**src/rtl/riscv_rf_wrarb.sv**
```systemverilog
`default_nettype none
// ============================================================================
// Module   : riscv_rf_wrarb
// Purpose  : Register-file write arbiter for the debug unit, writeback and a
//            FIFO of late load returns, with starvation escape and hazard flags.
// Revision : 1.0 - initial release
// ============================================================================
module riscv_rf_wrarb #(
    parameter int XLEN   = 32,
    parameter int DEPTH  = 2,
    parameter int STARVE = 4
) (
    input  logic            clk_i,
    input  logic            rst_ni,
    input  logic [4:0]      wb_dst_i,
    input  logic [XLEN-1:0] wb_d_i,
    input  logic            wb_we_i,
    output logic            wb_stall_o,
    input  logic [4:0]      lsu_dst_i,
    input  logic [XLEN-1:0] lsu_d_i,
    input  logic            lsu_valid_i,
    output logic            lsu_ready_o,
    input  logic            du_we_rf_i,
    input  logic [11:0]     du_addr_i,
    input  logic [XLEN-1:0] du_d_i,
    input  logic [4:0]      rd_src1_i,
    input  logic [4:0]      rd_src2_i,
    output logic            src1_pend_o,
    output logic            src2_pend_o,
    output logic [4:0]      rf_dst_o,
    output logic [XLEN-1:0] rf_dst_d_o,
    output logic            rf_we_o
);

    localparam int AW = $clog2(DEPTH);
    localparam int PW = AW + 1;
    localparam int CW = $clog2(STARVE + 1);

    localparam logic [CW-1:0] c_starve   = CW'(STARVE);
    localparam logic [1:0]    c_src_none = 2'd0;
    localparam logic [1:0]    c_src_du   = 2'd1;
    localparam logic [1:0]    c_src_fifo = 2'd2;
    localparam logic [1:0]    c_src_wb   = 2'd3;

    logic [4:0]      r_fifo_dst [DEPTH];
    logic [XLEN-1:0] r_fifo_d   [DEPTH];
    logic [PW-1:0]   r_wr_ptr;
    logic [PW-1:0]   r_rd_ptr;
    logic [CW-1:0]   r_starve_cnt;
    logic            r_rf_we;
    logic [4:0]      r_rf_dst;
    logic [XLEN-1:0] r_rf_d;

    logic [PW-1:0]   w_count;
    logic            w_empty;
    logic            w_full;
    logic            w_starved;
    logic            w_enq;
    logic            w_deq;
    logic [1:0]      w_sel;
    logic [4:0]      w_gnt_dst;
    logic [XLEN-1:0] w_gnt_d;
    logic [DEPTH-1:0] w_hit1;
    logic [DEPTH-1:0] w_hit2;
    logic [6:0]      w_unused_addr;

    assign w_unused_addr = du_addr_i[11:5];

    assign w_count   = r_wr_ptr - r_rd_ptr;
    assign w_empty   = (r_wr_ptr == r_rd_ptr);
    assign w_full    = (r_wr_ptr[AW] != r_rd_ptr[AW]) &&
                       (r_wr_ptr[AW-1:0] == r_rd_ptr[AW-1:0]);
    assign w_starved = (r_starve_cnt == c_starve);
    assign w_enq     = lsu_valid_i && !w_full;
    assign w_deq     = (w_sel == c_src_fifo);

    // Fixed priority: debug, starved head, writeback, head.
    always_comb begin
        w_sel     = c_src_none;
        w_gnt_dst = '0;
        w_gnt_d   = '0;
        if (du_we_rf_i) begin
            w_sel     = c_src_du;
            w_gnt_dst = du_addr_i[4:0];
            w_gnt_d   = du_d_i;
        end else if (!w_empty && w_starved) begin
            w_sel     = c_src_fifo;
            w_gnt_dst = r_fifo_dst[r_rd_ptr[AW-1:0]];
            w_gnt_d   = r_fifo_d[r_rd_ptr[AW-1:0]];
        end else if (wb_we_i) begin
            w_sel     = c_src_wb;
            w_gnt_dst = wb_dst_i;
            w_gnt_d   = wb_d_i;
        end else if (!w_empty) begin
            w_sel     = c_src_fifo;
            w_gnt_dst = r_fifo_dst[r_rd_ptr[AW-1:0]];
            w_gnt_d   = r_fifo_d[r_rd_ptr[AW-1:0]];
        end
    end

    always_ff @(posedge clk_i) begin
        if (w_enq) begin
            r_fifo_dst[r_wr_ptr[AW-1:0]] <= lsu_dst_i;
            r_fifo_d[r_wr_ptr[AW-1:0]]   <= lsu_d_i;
        end
    end

    always_ff @(posedge clk_i or negedge rst_ni) begin
        if (!rst_ni) begin
            r_wr_ptr     <= '0;
            r_rd_ptr     <= '0;
            r_starve_cnt <= '0;
            r_rf_we      <= 1'b0;
            r_rf_dst     <= '0;
            r_rf_d       <= '0;
        end else begin
            if (w_enq) r_wr_ptr <= r_wr_ptr + 1'b1;
            if (w_deq) r_rd_ptr <= r_rd_ptr + 1'b1;

            if (w_empty || w_deq) begin
                r_starve_cnt <= '0;
            end else if (!w_starved) begin
                r_starve_cnt <= r_starve_cnt + 1'b1;
            end

            // x0 grants are consumed but never reach the register file.
            r_rf_we <= (w_sel != c_src_none) && (w_gnt_dst != 5'd0);
            if (w_sel != c_src_none) begin
                r_rf_dst <= w_gnt_dst;
                r_rf_d   <= w_gnt_d;
            end
        end
    end

    // An entry is live when its distance from the read pointer is below the fill count.
    for (genvar i = 0; i < DEPTH; i++) begin : g_entry
        logic [AW-1:0] w_off;
        logic          w_live;
        assign w_off     = AW'(i) - r_rd_ptr[AW-1:0];
        assign w_live    = ({1'b0, w_off} < w_count);
        assign w_hit1[i] = w_live && (r_fifo_dst[i] == rd_src1_i);
        assign w_hit2[i] = w_live && (r_fifo_dst[i] == rd_src2_i);
    end

    assign src1_pend_o = (rd_src1_i != 5'd0) &&
                         ((|w_hit1) || (r_rf_we && (r_rf_dst == rd_src1_i)));
    assign src2_pend_o = (rd_src2_i != 5'd0) &&
                         ((|w_hit2) || (r_rf_we && (r_rf_dst == rd_src2_i)));

    assign wb_stall_o  = wb_we_i && (du_we_rf_i || w_starved);
    assign lsu_ready_o = !w_full;
    assign rf_we_o     = r_rf_we;
    assign rf_dst_o    = r_rf_dst;
    assign rf_dst_d_o  = r_rf_d;

endmodule
`default_nettype wire

```
**config.mk**
```make
export PLATFORM = ihp-sg13g2
export DESIGN_NAME = riscv_rf_wrarb
export DESIGN_NICKNAME = d
export VERILOG_FILES = /design/src/rtl/riscv_rf_wrarb.sv
export SDC_FILE = /design/constraint.sdc
export NUM_CORES = 1
export LEC_CHECK = 0
export ABC_AREA = 1
export BUFFER_PORTS_ARGS = -buffer_cell sg13g2_buf_2
export CAP_MARGIN = 10
export CELL_PAD_IN_SITES_DETAIL_PLACEMENT = 2
export CELL_PAD_IN_SITES_GLOBAL_PLACEMENT = 2
export CORE_MARGIN = 20
export CORE_UTILIZATION = 37
export DETAILED_ROUTE_END_ITERATION = 6
export GPL_ROUTABILITY_DRIVEN = 0
export PLACE_DENSITY = 0.95
export SKIP_CTS_REPAIR_TIMING = 1
export SYNTH_ARGS = -nofsm -noshare
export SYNTH_HDL_FRONTEND = slang
export SYNTH_SLANG_ARGS = --single-unit
```
**constraint.sdc**
```tcl
create_clock -name clk_i -period 2.7 [get_ports clk_i]
set_input_delay 0 -clock clk_i [delete_from_list [all_inputs] [get_ports clk_i]]
set_output_delay 0 -clock clk_i [all_outputs]
set_load 0.005 [all_outputs]
```
==> flow_summary.ini, run 1 <==
[outcome]
status = finished, violations left
violations = fanout limit

[global_routing]
grt_use_total = 0.0954
grt_pass1_wl_mm = 49.2
grt_max_degree = 17
grt_overflow = 0
first_global_vias = 6516
antenna_found_initial = 0

[finish]
final_layout_size_suffix_gt1_frac = 0.223
nNetsFinal = 1273
layout.cells.non_filler = 1147
final_util = 0.561
n_antenna_cell = 0
syn_to_final_growth_pct = 47.2
finalInstanceArea_mm2 = 0.0166

[yosys]
netlist-cell-type-count = 28
synth_top_cell_area_share = 0.516
yosysSeqAreaShare = 0.516
yosysTopAreaCell = dfrbpq_1
yosysWarnings = 1
ys_seq_elements = 119
synthTopCellsByArea = dfrbpq_1, nand2_1, o21ai_1
netlist_area_mm2 = 0.0113
avgSynthCellArea_um2 = 15.8
synth_cells = 716

[critical_path]
reg2reg_to = rf_dst_d_o[19]$_DFFE_PN0P_
cp.required_ns = 2.94
crit_type = reg -> reg
reg2reg_slack_ns = 0.29
r2r-start = r_rd_ptr[0]$_DFFE_PN0P_
slowest_stage = dlygate4sd3_1
critPathLaunchType = flip-flop
cp_slowest_stage_delay_ns = 0.40
worstPathArrival_ns = 2.65
crit_fanout = 8
crit_chain = inv_8 > nand2_2 > nand3_1 > nor3_1 > buf_1 > buf_1 > buf_1 > nand2_1 > nand4_1 > dlygate4sd3_1
end_kind = flip-flop
cp_common_cell = buf_1
rr_worst_depth = 10

[floorplanning]
io-pin-count = 175
tapCellCount = 0
die_y_um = 215
initial_utilization = 0.381
core_area_mm2 = 0.0296
num_rows = 45
die_area_mm2 = 0.0461
die_x_um = 215

[timing]
finalSetupTns_ns = 0
slew_headroom = 0.861
hold_viol = 0
worst_pin_slew_ns = 0.349
setup-violations-final = 0
fin_hold_ws_ns = 0.00919
rsz0062_at_grt = false
slew_viol_final = 0
final.setup.worst_slack_ns = 0.294
fanout_violations = 1
finClkSkew_ns = 0.00986
period_minus_slack_ns = 2.41
fmax_mhz = 416
post-route-period-util = 0.891

[detailed_routing]
wirelength_mm = 42.6
vias = 6856
drc = 0
routed_via_density = 5.98
wl_per_cell_um = 37.1
dr.first_iter.drc_count = 552
drtAntennaViolNets = 0
first_pass_iters = 4

[placed_design]
portBuffers = 167
dp_cells = 975
placed_cell_area_mm2 = 0.0132
dp_hpwl_mm = 22.6
pre_cts_slack_ns = 0.819

[cts]
htree_num_levels = 5
cts.sinks = 119
clk_latency_ns = 0.38
cts_tree = built
clk_pin_slew_ns = 0.03
cts_max_path_buffers = 3
cts_made_buffers = 49
clock-root-buffer = buf_8

[min_path]
hold_path_end = rf_dst_o[0]$_DFFE_PN0P_
hp-start = du_addr_i[0]
worst_hold_path.num_cells = 5
hp-class = in -> reg

[pwr]
power.density_mw_per_mm2 = 524
p_leak_nw = 930
power.total_mw = 8.71
ir_drop_mv = 6.43

[flow_run]
cap_violations = 0
[worst max-delay path by stage]
stage	from	end	slack, ns	depth (start not counted)
after detailed placement	r_rd_ptr[0]$_DFFE_PN0P_	rf_dst_d_o[14]$_DFFE_PN0P_	0.82	10
after CTS	r_rd_ptr[0]$_DFFE_PN0P_	rf_dst_d_o[13]$_DFFE_PN0P_	0.76	10
after global routing	r_rd_ptr[0]$_DFFE_PN0P_	rf_dst_d_o[19]$_DFFE_PN0P_	0.11	11
after global placement	r_rd_ptr[0]$_DFFE_PN0P_	rf_dst_d_o[13]$_DFFE_PN0P_	0.89	10
final	r_rd_ptr[0]$_DFFE_PN0P_	rf_dst_d_o[19]$_DFFE_PN0P_	0.29	10
after floorplan	r_rd_ptr[0]$_DFFE_PN0P_	rf_dst_d_o[31]$_DFFE_PN0P_	1.61	11
[placed cells by master, fill, tap and decap left out]
cell and instances:
xor2_1 11, inv_4 1, xnor2_1 17, nor3_1 6, dlygate4sd3_1 114, nor4_1 3
mux2_1 1, a21o_1 4, nand2_1 150, buf_8 33, nand2b_1 36, nor2_2 1
a21oi_2 1, inv_1 65, nand3_1 10, inv_8 1, nor2b_1 38, o21ai_1 85
buf_16 16, a21oi_1 40, dfrbpq_1 119, nand2_2 35, buf_2 167, a22oi_1 7
nand4_1 38, tiehi 74, buf_4 1, nor2_1 12, buf_1 61
[report_power, final]
group / switching (mW) / total (mW) / internal [mW]
logic: 1.30 / 2.36 / 1.06
clock network: 0.807 / 2.57 / 1.77
registers: 0.379 / 3.78 / 3.40
[registers in the layout, indices dropped and copies added (netlist names)]
signal,flops
r_fifo_d,64
rf_dst_d_o,32
r_fifo_dst,10
rf_dst_o,5
r_starve_cnt,3
r_rd_ptr,2
r_wr_ptr,2
rf_we_o,1
[worst max-delay path: cells and delay by family, from the launching register on]
family | cells | cell delay [ns]
flops | 1 | 0.34
buf+inv | 5 | 1.18
simple gates | 5 | 0.75
[cells in the mapped netlist]
library cell	count
o21ai_1	85
a21o_1	4
nand2_1	150
buf_16	1
nor3_1	6
nand4_1	38
buf_4	9
buf_1	10
nand2_2	35
inv_1	56
mux2_1	1
tiehi	1
buf_2	14
inv_8	1
nor2b_1	38
nor2_1	12
nor4_1	3
nand2b_1	36
a22oi_1	7
a21oi_2	1
nor2_2	1
xor2_1	11
a21oi_1	40
nand3_1	10
xnor2_1	17
dfrbpq_1	119
inv_4	1
buf_8	9
[layer usage]
layer   wire (um)  vias to the layer above  GRT usage  share of wire
Metal3      15200                      216      0.140           0.36
Metal2      25500                     3427      0.255           0.60
Metal4       1880                        0   0.000193          0.044
Metal1          -                     3213          -              -
Metal5          0                        -          0              0
[cells by family (layout without fill, tap and decap cells)]
logic type	after synthesis	count (layout)	synth area share
buffers and inverters	101	459	0.0816
AND/OR/NAND/NOR	329	329	0.251
multiplexers	1	1	0.00161
XOR/XNOR	28	28	0.0360
flip-flops	119	119	0.516
other	1	74	0.000643
AO/OA/AOI/OAI	137	137	0.113
[final cells by class]
| cell class | count | area [um^2] |
|---|---|---|
| inverters | 58 | 334 |
| fillers | 1823 | 13000 |
| tie cells | 74 | 537 |
| multi-input cells | 495 | 4530 |
| repair buffers | 343 | 3830 |
| clock inverters | 9 | 49.0 |
| flip-flops and latches | 119 | 5830 |
| clock buffers | 49 | 1500 |
Note: power is estimated with default switching activity, not from simulation.
==> run 2: changes to the inputs <==
--- a/config.mk
+++ b/config.mk
@@ -5,13 +5,12 @@
 export SDC_FILE = /design/constraint.sdc
 export NUM_CORES = 1
 export LEC_CHECK = 0
-export ABC_AREA = 1
 export BUFFER_PORTS_ARGS = -buffer_cell sg13g2_buf_2
 export CAP_MARGIN = 10
 export CELL_PAD_IN_SITES_DETAIL_PLACEMENT = 2
 export CELL_PAD_IN_SITES_GLOBAL_PLACEMENT = 2
 export CORE_MARGIN = 20
-export CORE_UTILIZATION = 37
+export CORE_UTILIZATION = 39
 export DETAILED_ROUTE_END_ITERATION = 6
 export GPL_ROUTABILITY_DRIVEN = 0
 export PLACE_DENSITY = 0.95
==> run 2 against run 1 <==
  * Synthesized cell count fell by 22%
  * Critical endpoint is now rf_dst_d_o[5]$_DFFE_PN0P_
  * Via count is 8.8% lower
  * Die area down 5.9%
  * Worst hold slack improved by 0.011 ns
  * Flip-flop and latch count stayed put
  * Count of clock-buffer cells in the layout unchanged
  * The flow still finishes with violations (fanout limit)
  * Highest routed layer is now Metal5
  * Maximum frequency is 3.6% lower
  * Sequential power is 6.6% higher
  * Area after synthesis shrank 2.2%
==> flow_summary.ini, run 2 <==
[timing]
finalSetupTns_ns = 0
slew_viol_final = 0
rsz0062_at_grt = false
post-route-period-util = 0.924
setup-violations-final = 0
worst_pin_slew_ns = 0.495
hold_viol = 0
fanout_violations = 1
period_minus_slack_ns = 2.50
finClkSkew_ns = 0.00894
fmax_mhz = 401
slew_headroom = 0.802

[floorplanning]
die_x_um = 208
core_area_mm2 = 0.0273
initial_utilization = 0.404
num_rows = 43
io-pin-count = 175
tapCellCount = 0
die_area_mm2 = 0.0434
die_y_um = 208

[yosys]
yosysMostFrequentCell = dfrbpq_1
yosysWarnings = 1
synth_flop_cell = dfrbpq_1
synthXorXnorAreaFrac = 0.0513
synthTopCellsByArea = dfrbpq_1, mux2_1, a21oi_1
synthTopCellsByCount = dfrbpq_1, a21oi_1, mux2_1
synth-simple-area-share = 0.121
ys_seq_elements = 119
synth-compound-area-share = 0.118
synth_cells = 560
yosysSeqAreaShare = 0.528
synth_comb_area_leader = multiplexers
synth_top_cell_area_share = 0.528
synthMuxAreaShare = 0.122
netlist_area_mm2 = 0.0110
yosysTopAreaCell = dfrbpq_1
avgSynthCellArea_um2 = 19.7
netlist-cell-type-count = 29

[finish]
final_cell_mix = buf_2, dfrbpq_1, dlygate4sd3_1
finalInstanceArea_mm2 = 0.0163
syn_to_final_growth_pct = 48.0
largest_reg_flops = 64
final_util = 0.598
seqCellArea_mm2 = 0.00583
nNetsFinal = 1115
final_common_cell = buf_2
nFillCells = 1540
n_antenna_cell = 0
final_layout_size_suffix_gt1_frac = 0.225
multi_input_area_mm2 = 0.00454

[cts]
clk_latency_ns = 0.37
cts.sinks = 119
cts_made_buffers = 49
clk_pin_slew_ns = 0.02
clock-root-buffer = buf_8
htree_num_levels = 5
cts_tree = built
cts_max_path_buffers = 3

[pwr]
power.total_mw = 9.41
power.density_mw_per_mm2 = 576
p_sw_frac = 0.283
p_comb_frac = 0.300
p_leak_nw = 821
power_switching_mw = 2.66
p_int_mw = 6.74
ir_drop_mv = 14.6
seq_power_share = 0.429
power_frac_clock = 0.271

[critical_path]
critPathLaunchType = flip-flop
worstPathArrival_ns = 2.72
cp.required_ns = 2.93
crit_fanout = 8
end_kind = flip-flop
crit_type = reg -> reg

[detailed_routing]
drtAntennaViolNets = 0
wl_per_cell_um = 41.1
dr.first_iter.drc_count = 371
vias = 6253
routed_via_density = 6.32
wirelength_mm = 40.6
first_pass_iters = 4
drc = 0

[global_routing]
grt_overflow = 0
grt_use_total = 0.0987
grt_pass1_wl_mm = 47.3
antenna_found_initial = 0
grt_max_degree = 17
first_global_vias = 5915

[placed_design]
dp_hpwl_mm = 23.1
portBuffers = 167
placed_cell_area_mm2 = 0.0130

[outcome]
status = finished, violations left
violations = fanout limit

[flow_run]
cap_violations = 0

[min_path]
hp-class = in -> reg
-- run 2: cell count changes after synthesis, moves of 34 or more --
cell      change
nand4_1      -35
nor3_1       +42
nand2b_1     -35
o21ai_1      -79
inv_1        -46
a221oi_1     +35
mux2_1       +73
nand2_2      -34
a21oi_1      +35
nand2_1     -147
-- run 2: area by class of cell --
class | count | share of cell area
clock buffers | 49 | 0.0920
clock inverters | 9 | 0.00300
inverters | 10 | 0.00333
multi-input cells | 385 | 0.278
flip-flops and latches | 119 | 0.357
tie cells | 74 | 0.0329
repair buffers | 343 | 0.234
-- run 2: final timing paths --
path                                         start                          end  slack, ns  cells after the start
setup reg to reg           r_rd_ptr[0]$_DFFE_PN0P_    rf_dst_d_o[5]$_DFFE_PN0P_       0.20                     11
hold / removal                             wb_we_i  r_starve_cnt[1]$_DFFE_PN0P_       0.02                      3
min in group asynchronous                   rst_ni      r_wr_ptr[0]$_DFFE_PN0P_       0.22                      2
max in group asynchronous                   rst_ni    rf_dst_d_o[7]$_DFFE_PN0P_       1.78                      4
hold reg to reg            r_wr_ptr[1]$_DFFE_PN0P_      r_wr_ptr[1]$_DFFE_PN0P_       0.30                      1
setup / recovery           r_rd_ptr[0]$_DFFE_PN0P_    rf_dst_d_o[5]$_DFFE_PN0P_       0.20                     11
-- run 2: kinds of logic (layout without fill, tap and decap cells) --
family	count (synthesis)	count (layout)
and+or+nand+nor	151	151
AOI/OAI and AO/OA	121	121
DFF	119	119
muxes	74	74
buffers and inverters	55	411
xor gates and xnor gates	39	39
other	1	74
-- run 2: stage by stage --
step,std cells,worst slack (ns),hold slack [ns]
after global routing,989,0.0328,0.0200
after detailed placement,819,0.829,0.201
after floorplan,633,1.53,0.0570
final,989,0.205,0.0197
after global placement,819,0.947,0.198
after CTS,877,0.716,-0.192
-- run 2: power groups by stage --
stage	Combinational, mW	Sequential, mW	Clock, mW
floorplan	1.74	3.84	0
global placement	2.20	3.92	0
detailed placement	2.34	3.97	0
CTS	2.43	3.98	2.49
global route	3.04	4.09	2.64
finish	2.82	4.03	2.55
-- run 2: critical path: stages, from the launching register on --
cell           delay, ns
dfrbpq_1            0.20
buf_1               0.19
buf_1               0.24
buf_1               0.21
buf_1               0.21
buf_1               0.18
buf_1               0.21
a21oi_1             0.12
nor3_1              0.17
a221oi_1            0.08
dlygate4sd3_1       0.43
a21oi_1             0.11
-- run 2: layer usage --
metal   track usage  routed length, um  vias to the layer above  part of all wire
Metal5            0                  6                        -           0.00015
Metal4      0.00207               1690                        2             0.042
Metal3        0.142              14500                      191              0.36
Metal2        0.264              24400                     3166              0.60
Metal1            -                  -                     2894                 -
==> run 3: changes to the inputs <==
--- a/config.mk
+++ b/config.mk
@@ -13,7 +13,8 @@
 export CORE_UTILIZATION = 39
 export DETAILED_ROUTE_END_ITERATION = 6
 export GPL_ROUTABILITY_DRIVEN = 0
-export PLACE_DENSITY = 0.95
+export PLACE_DENSITY = 0.94
+export RECOVER_POWER = 50
 export SKIP_CTS_REPAIR_TIMING = 1
 export SYNTH_ARGS = -nofsm -noshare
 export SYNTH_HDL_FRONTEND = slang
==> constraint.sdc (replaced) <==
create_clock -name clk_i -period 2.7 [get_ports clk_i]
set_input_delay 0 -clock clk_i [delete_from_list [all_inputs] [get_ports clk_i]]
set_output_delay 0 -clock clk_i [all_outputs]
set_load 0.05 [all_outputs]
==> run 3 against run 2 <==
  * The flow still finishes with violations (fanout limit)
  * Global-route usage is 0.080 points lower
  * Non-clock buffer count stayed put
  * Cell count did not move
  * Cell area shrank 0.58%
  * Routed wire length down 0.23%
  * Combinational power up 12%
  * Worst hold slack improved by 0.0085 ns
  * Critical endpoint is now rf_dst_d_o[27]$_DFFE_PN0P_
  * Largest cell class unchanged
==> flow_summary.ini, run 3 (synthesis gave the netlist of run 2 again) <==
[outcome]
status = finished, violations left
violations = fanout limit

[min_path]
worst_hold_path.num_cells = 5
hp-start = du_addr_i[1]
hp-class = in -> reg
hold_path_end = rf_dst_o[1]$_DFFE_PN0P_

[global_routing]
grt_max_degree = 17
antenna_found_initial = 0
first_global_vias = 5875
grt_pass1_wl_mm = 46.8
grt_use_total = 0.0979
grt_overflow = 0

[finish]
syn_to_final_growth_pct = 47.2
final_layout_size_suffix_gt1_frac = 0.179
final_common_cell = buf_2
seqCellArea_mm2 = 0.00583
final_cell_mix = buf_2, dfrbpq_1, dlygate4sd3_1
nNetsFinal = 1115
n_antenna_cell = 0
largest_reg_flops = 64
nFillCells = 1582
finalInstanceArea_mm2 = 0.0162
layout.cells.non_filler = 989
multi_input_area_mm2 = 0.00453

[pwr]
power.density_mw_per_mm2 = 601
p_leak_nw = 814
power.total_mw = 9.76
ir_drop_mv = 21.2

[timing]
fanout_violations = 1
finClkSkew_ns = 0.0104
setup-violations-final = 0
post-route-period-util = 0.908
worst_pin_slew_ns = 0.647
slew_headroom = 0.742
hold_viol = 0
fmax_mhz = 408
slew_viol_final = 0
rsz0062_at_grt = false
period_minus_slack_ns = 2.45
finalSetupTns_ns = 0

[cts]
cts.sinks = 119
cts_max_path_buffers = 3
cts_made_buffers = 49
clk_latency_ns = 0.38
htree_num_levels = 5
clock-root-buffer = buf_8
clk_pin_slew_ns = 0.03
cts_tree = built

[detailed_routing]
routed_via_density = 6.43
vias = 6358
drtAntennaViolNets = 0
drc = 0
first_pass_iters = 4
wl_per_cell_um = 41.0
dr.first_iter.drc_count = 418
wirelength_mm = 40.5

[floorplanning]
initial_utilization = 0.404
io-pin-count = 175
die_x_um = 208
core_area_mm2 = 0.0273
num_rows = 43
die_y_um = 208
die_area_mm2 = 0.0434
tapCellCount = 0

[critical_path]
cp.required_ns = 2.94
critPathLaunchType = flip-flop
reg2reg_slack_ns = 0.25
r2r-start = r_rd_ptr[0]$_DFFE_PN0P_
reg2reg_to = rf_dst_d_o[27]$_DFFE_PN0P_
rr_worst_depth = 11
end_kind = flip-flop
crit_fanout = 8
worstPathArrival_ns = 2.69
crit_type = reg -> reg

[placed_design]
dp_hpwl_mm = 23.4
dp_cells = 819
portBuffers = 167
placed_cell_area_mm2 = 0.0130

[flow_run]
cap_violations = 0
==> run 3: cell count changes in the layout (fill, tap and decap cells not counted) <==
cell / change
buf_4: -1
nand2b_1: +1
nand2_2: -1
nand2b_2: -1
nand2_1: +1
buf_1: +44
buf_2: -43
==> run 3: report_power, final <==
part	internal [mW]	switching (mW)	total (mW)
combinational	1.34	1.83	3.16
clock	1.77	0.783	2.55
sequential	3.58	0.470	4.05
==> run 3: layer usage <==
metal	global-route usage	wire length, um
Metal5	0	0
Metal4	0.000207	1690
Metal3	0.140	14800
Metal2	0.266	24100
==> run 3: cell type report <==
cell class                 instances  share of cell area
inverter                          10             0.00335
tie                               74              0.0331
multi-input combinational        385               0.279
timing repair buffer             343               0.230
clock buffer                      49              0.0926
sequential                       119               0.359
clock inverter                     9             0.00302
==> run 3: critical path, cell delays in order, from the launching register on <==
cell,delay (ns)
dfrbpq_1,0.27
buf_1,0.21
buf_1,0.20
buf_1,0.20
buf_1,0.23
buf_1,0.22
nor2b_1,0.10
a21oi_1,0.14
nor3_1,0.07
a221oi_1,0.15
dlygate4sd3_1,0.44
a21oi_1,0.10
==> run 3: worst max path at each step <==
stage                     cells after the start                         end  slack [ns]                     from
after floorplan                               7   r_fifo_d[1][10]$_DFFE_PP_        1.37  r_rd_ptr[1]$_DFFE_PN0P_
after global placement                        7   r_fifo_d[0][19]$_DFFE_PP_        0.78  r_rd_ptr[0]$_DFFE_PN0P_
after detailed placement                      7   r_fifo_d[0][14]$_DFFE_PP_        0.70  r_rd_ptr[0]$_DFFE_PN0P_
after CTS                                     7   r_fifo_d[0][14]$_DFFE_PP_        0.67  r_rd_ptr[0]$_DFFE_PN0P_
after global routing                          9  rf_dst_d_o[20]$_DFFE_PN0P_        0.08  r_rd_ptr[0]$_DFFE_PN0P_
final                                        11  rf_dst_d_o[27]$_DFFE_PN0P_        0.25  r_rd_ptr[0]$_DFFE_PN0P_
==> run 3: through the flow <==
stage | hold WS, ns | utilization | setup slack [ns]
2_1_floorplan | 0.0970 | - | 1.37
3_3_place_gp | 0.196 | 0.474 | 0.782
3_5_place_dp | 0.203 | 0.474 | 0.699
4_1_cts | -0.191 | 0.531 | 0.674
5_1_grt | 0.0395 | 0.595 | 0.0805
6_report | 0.0282 | 0.595 | 0.247
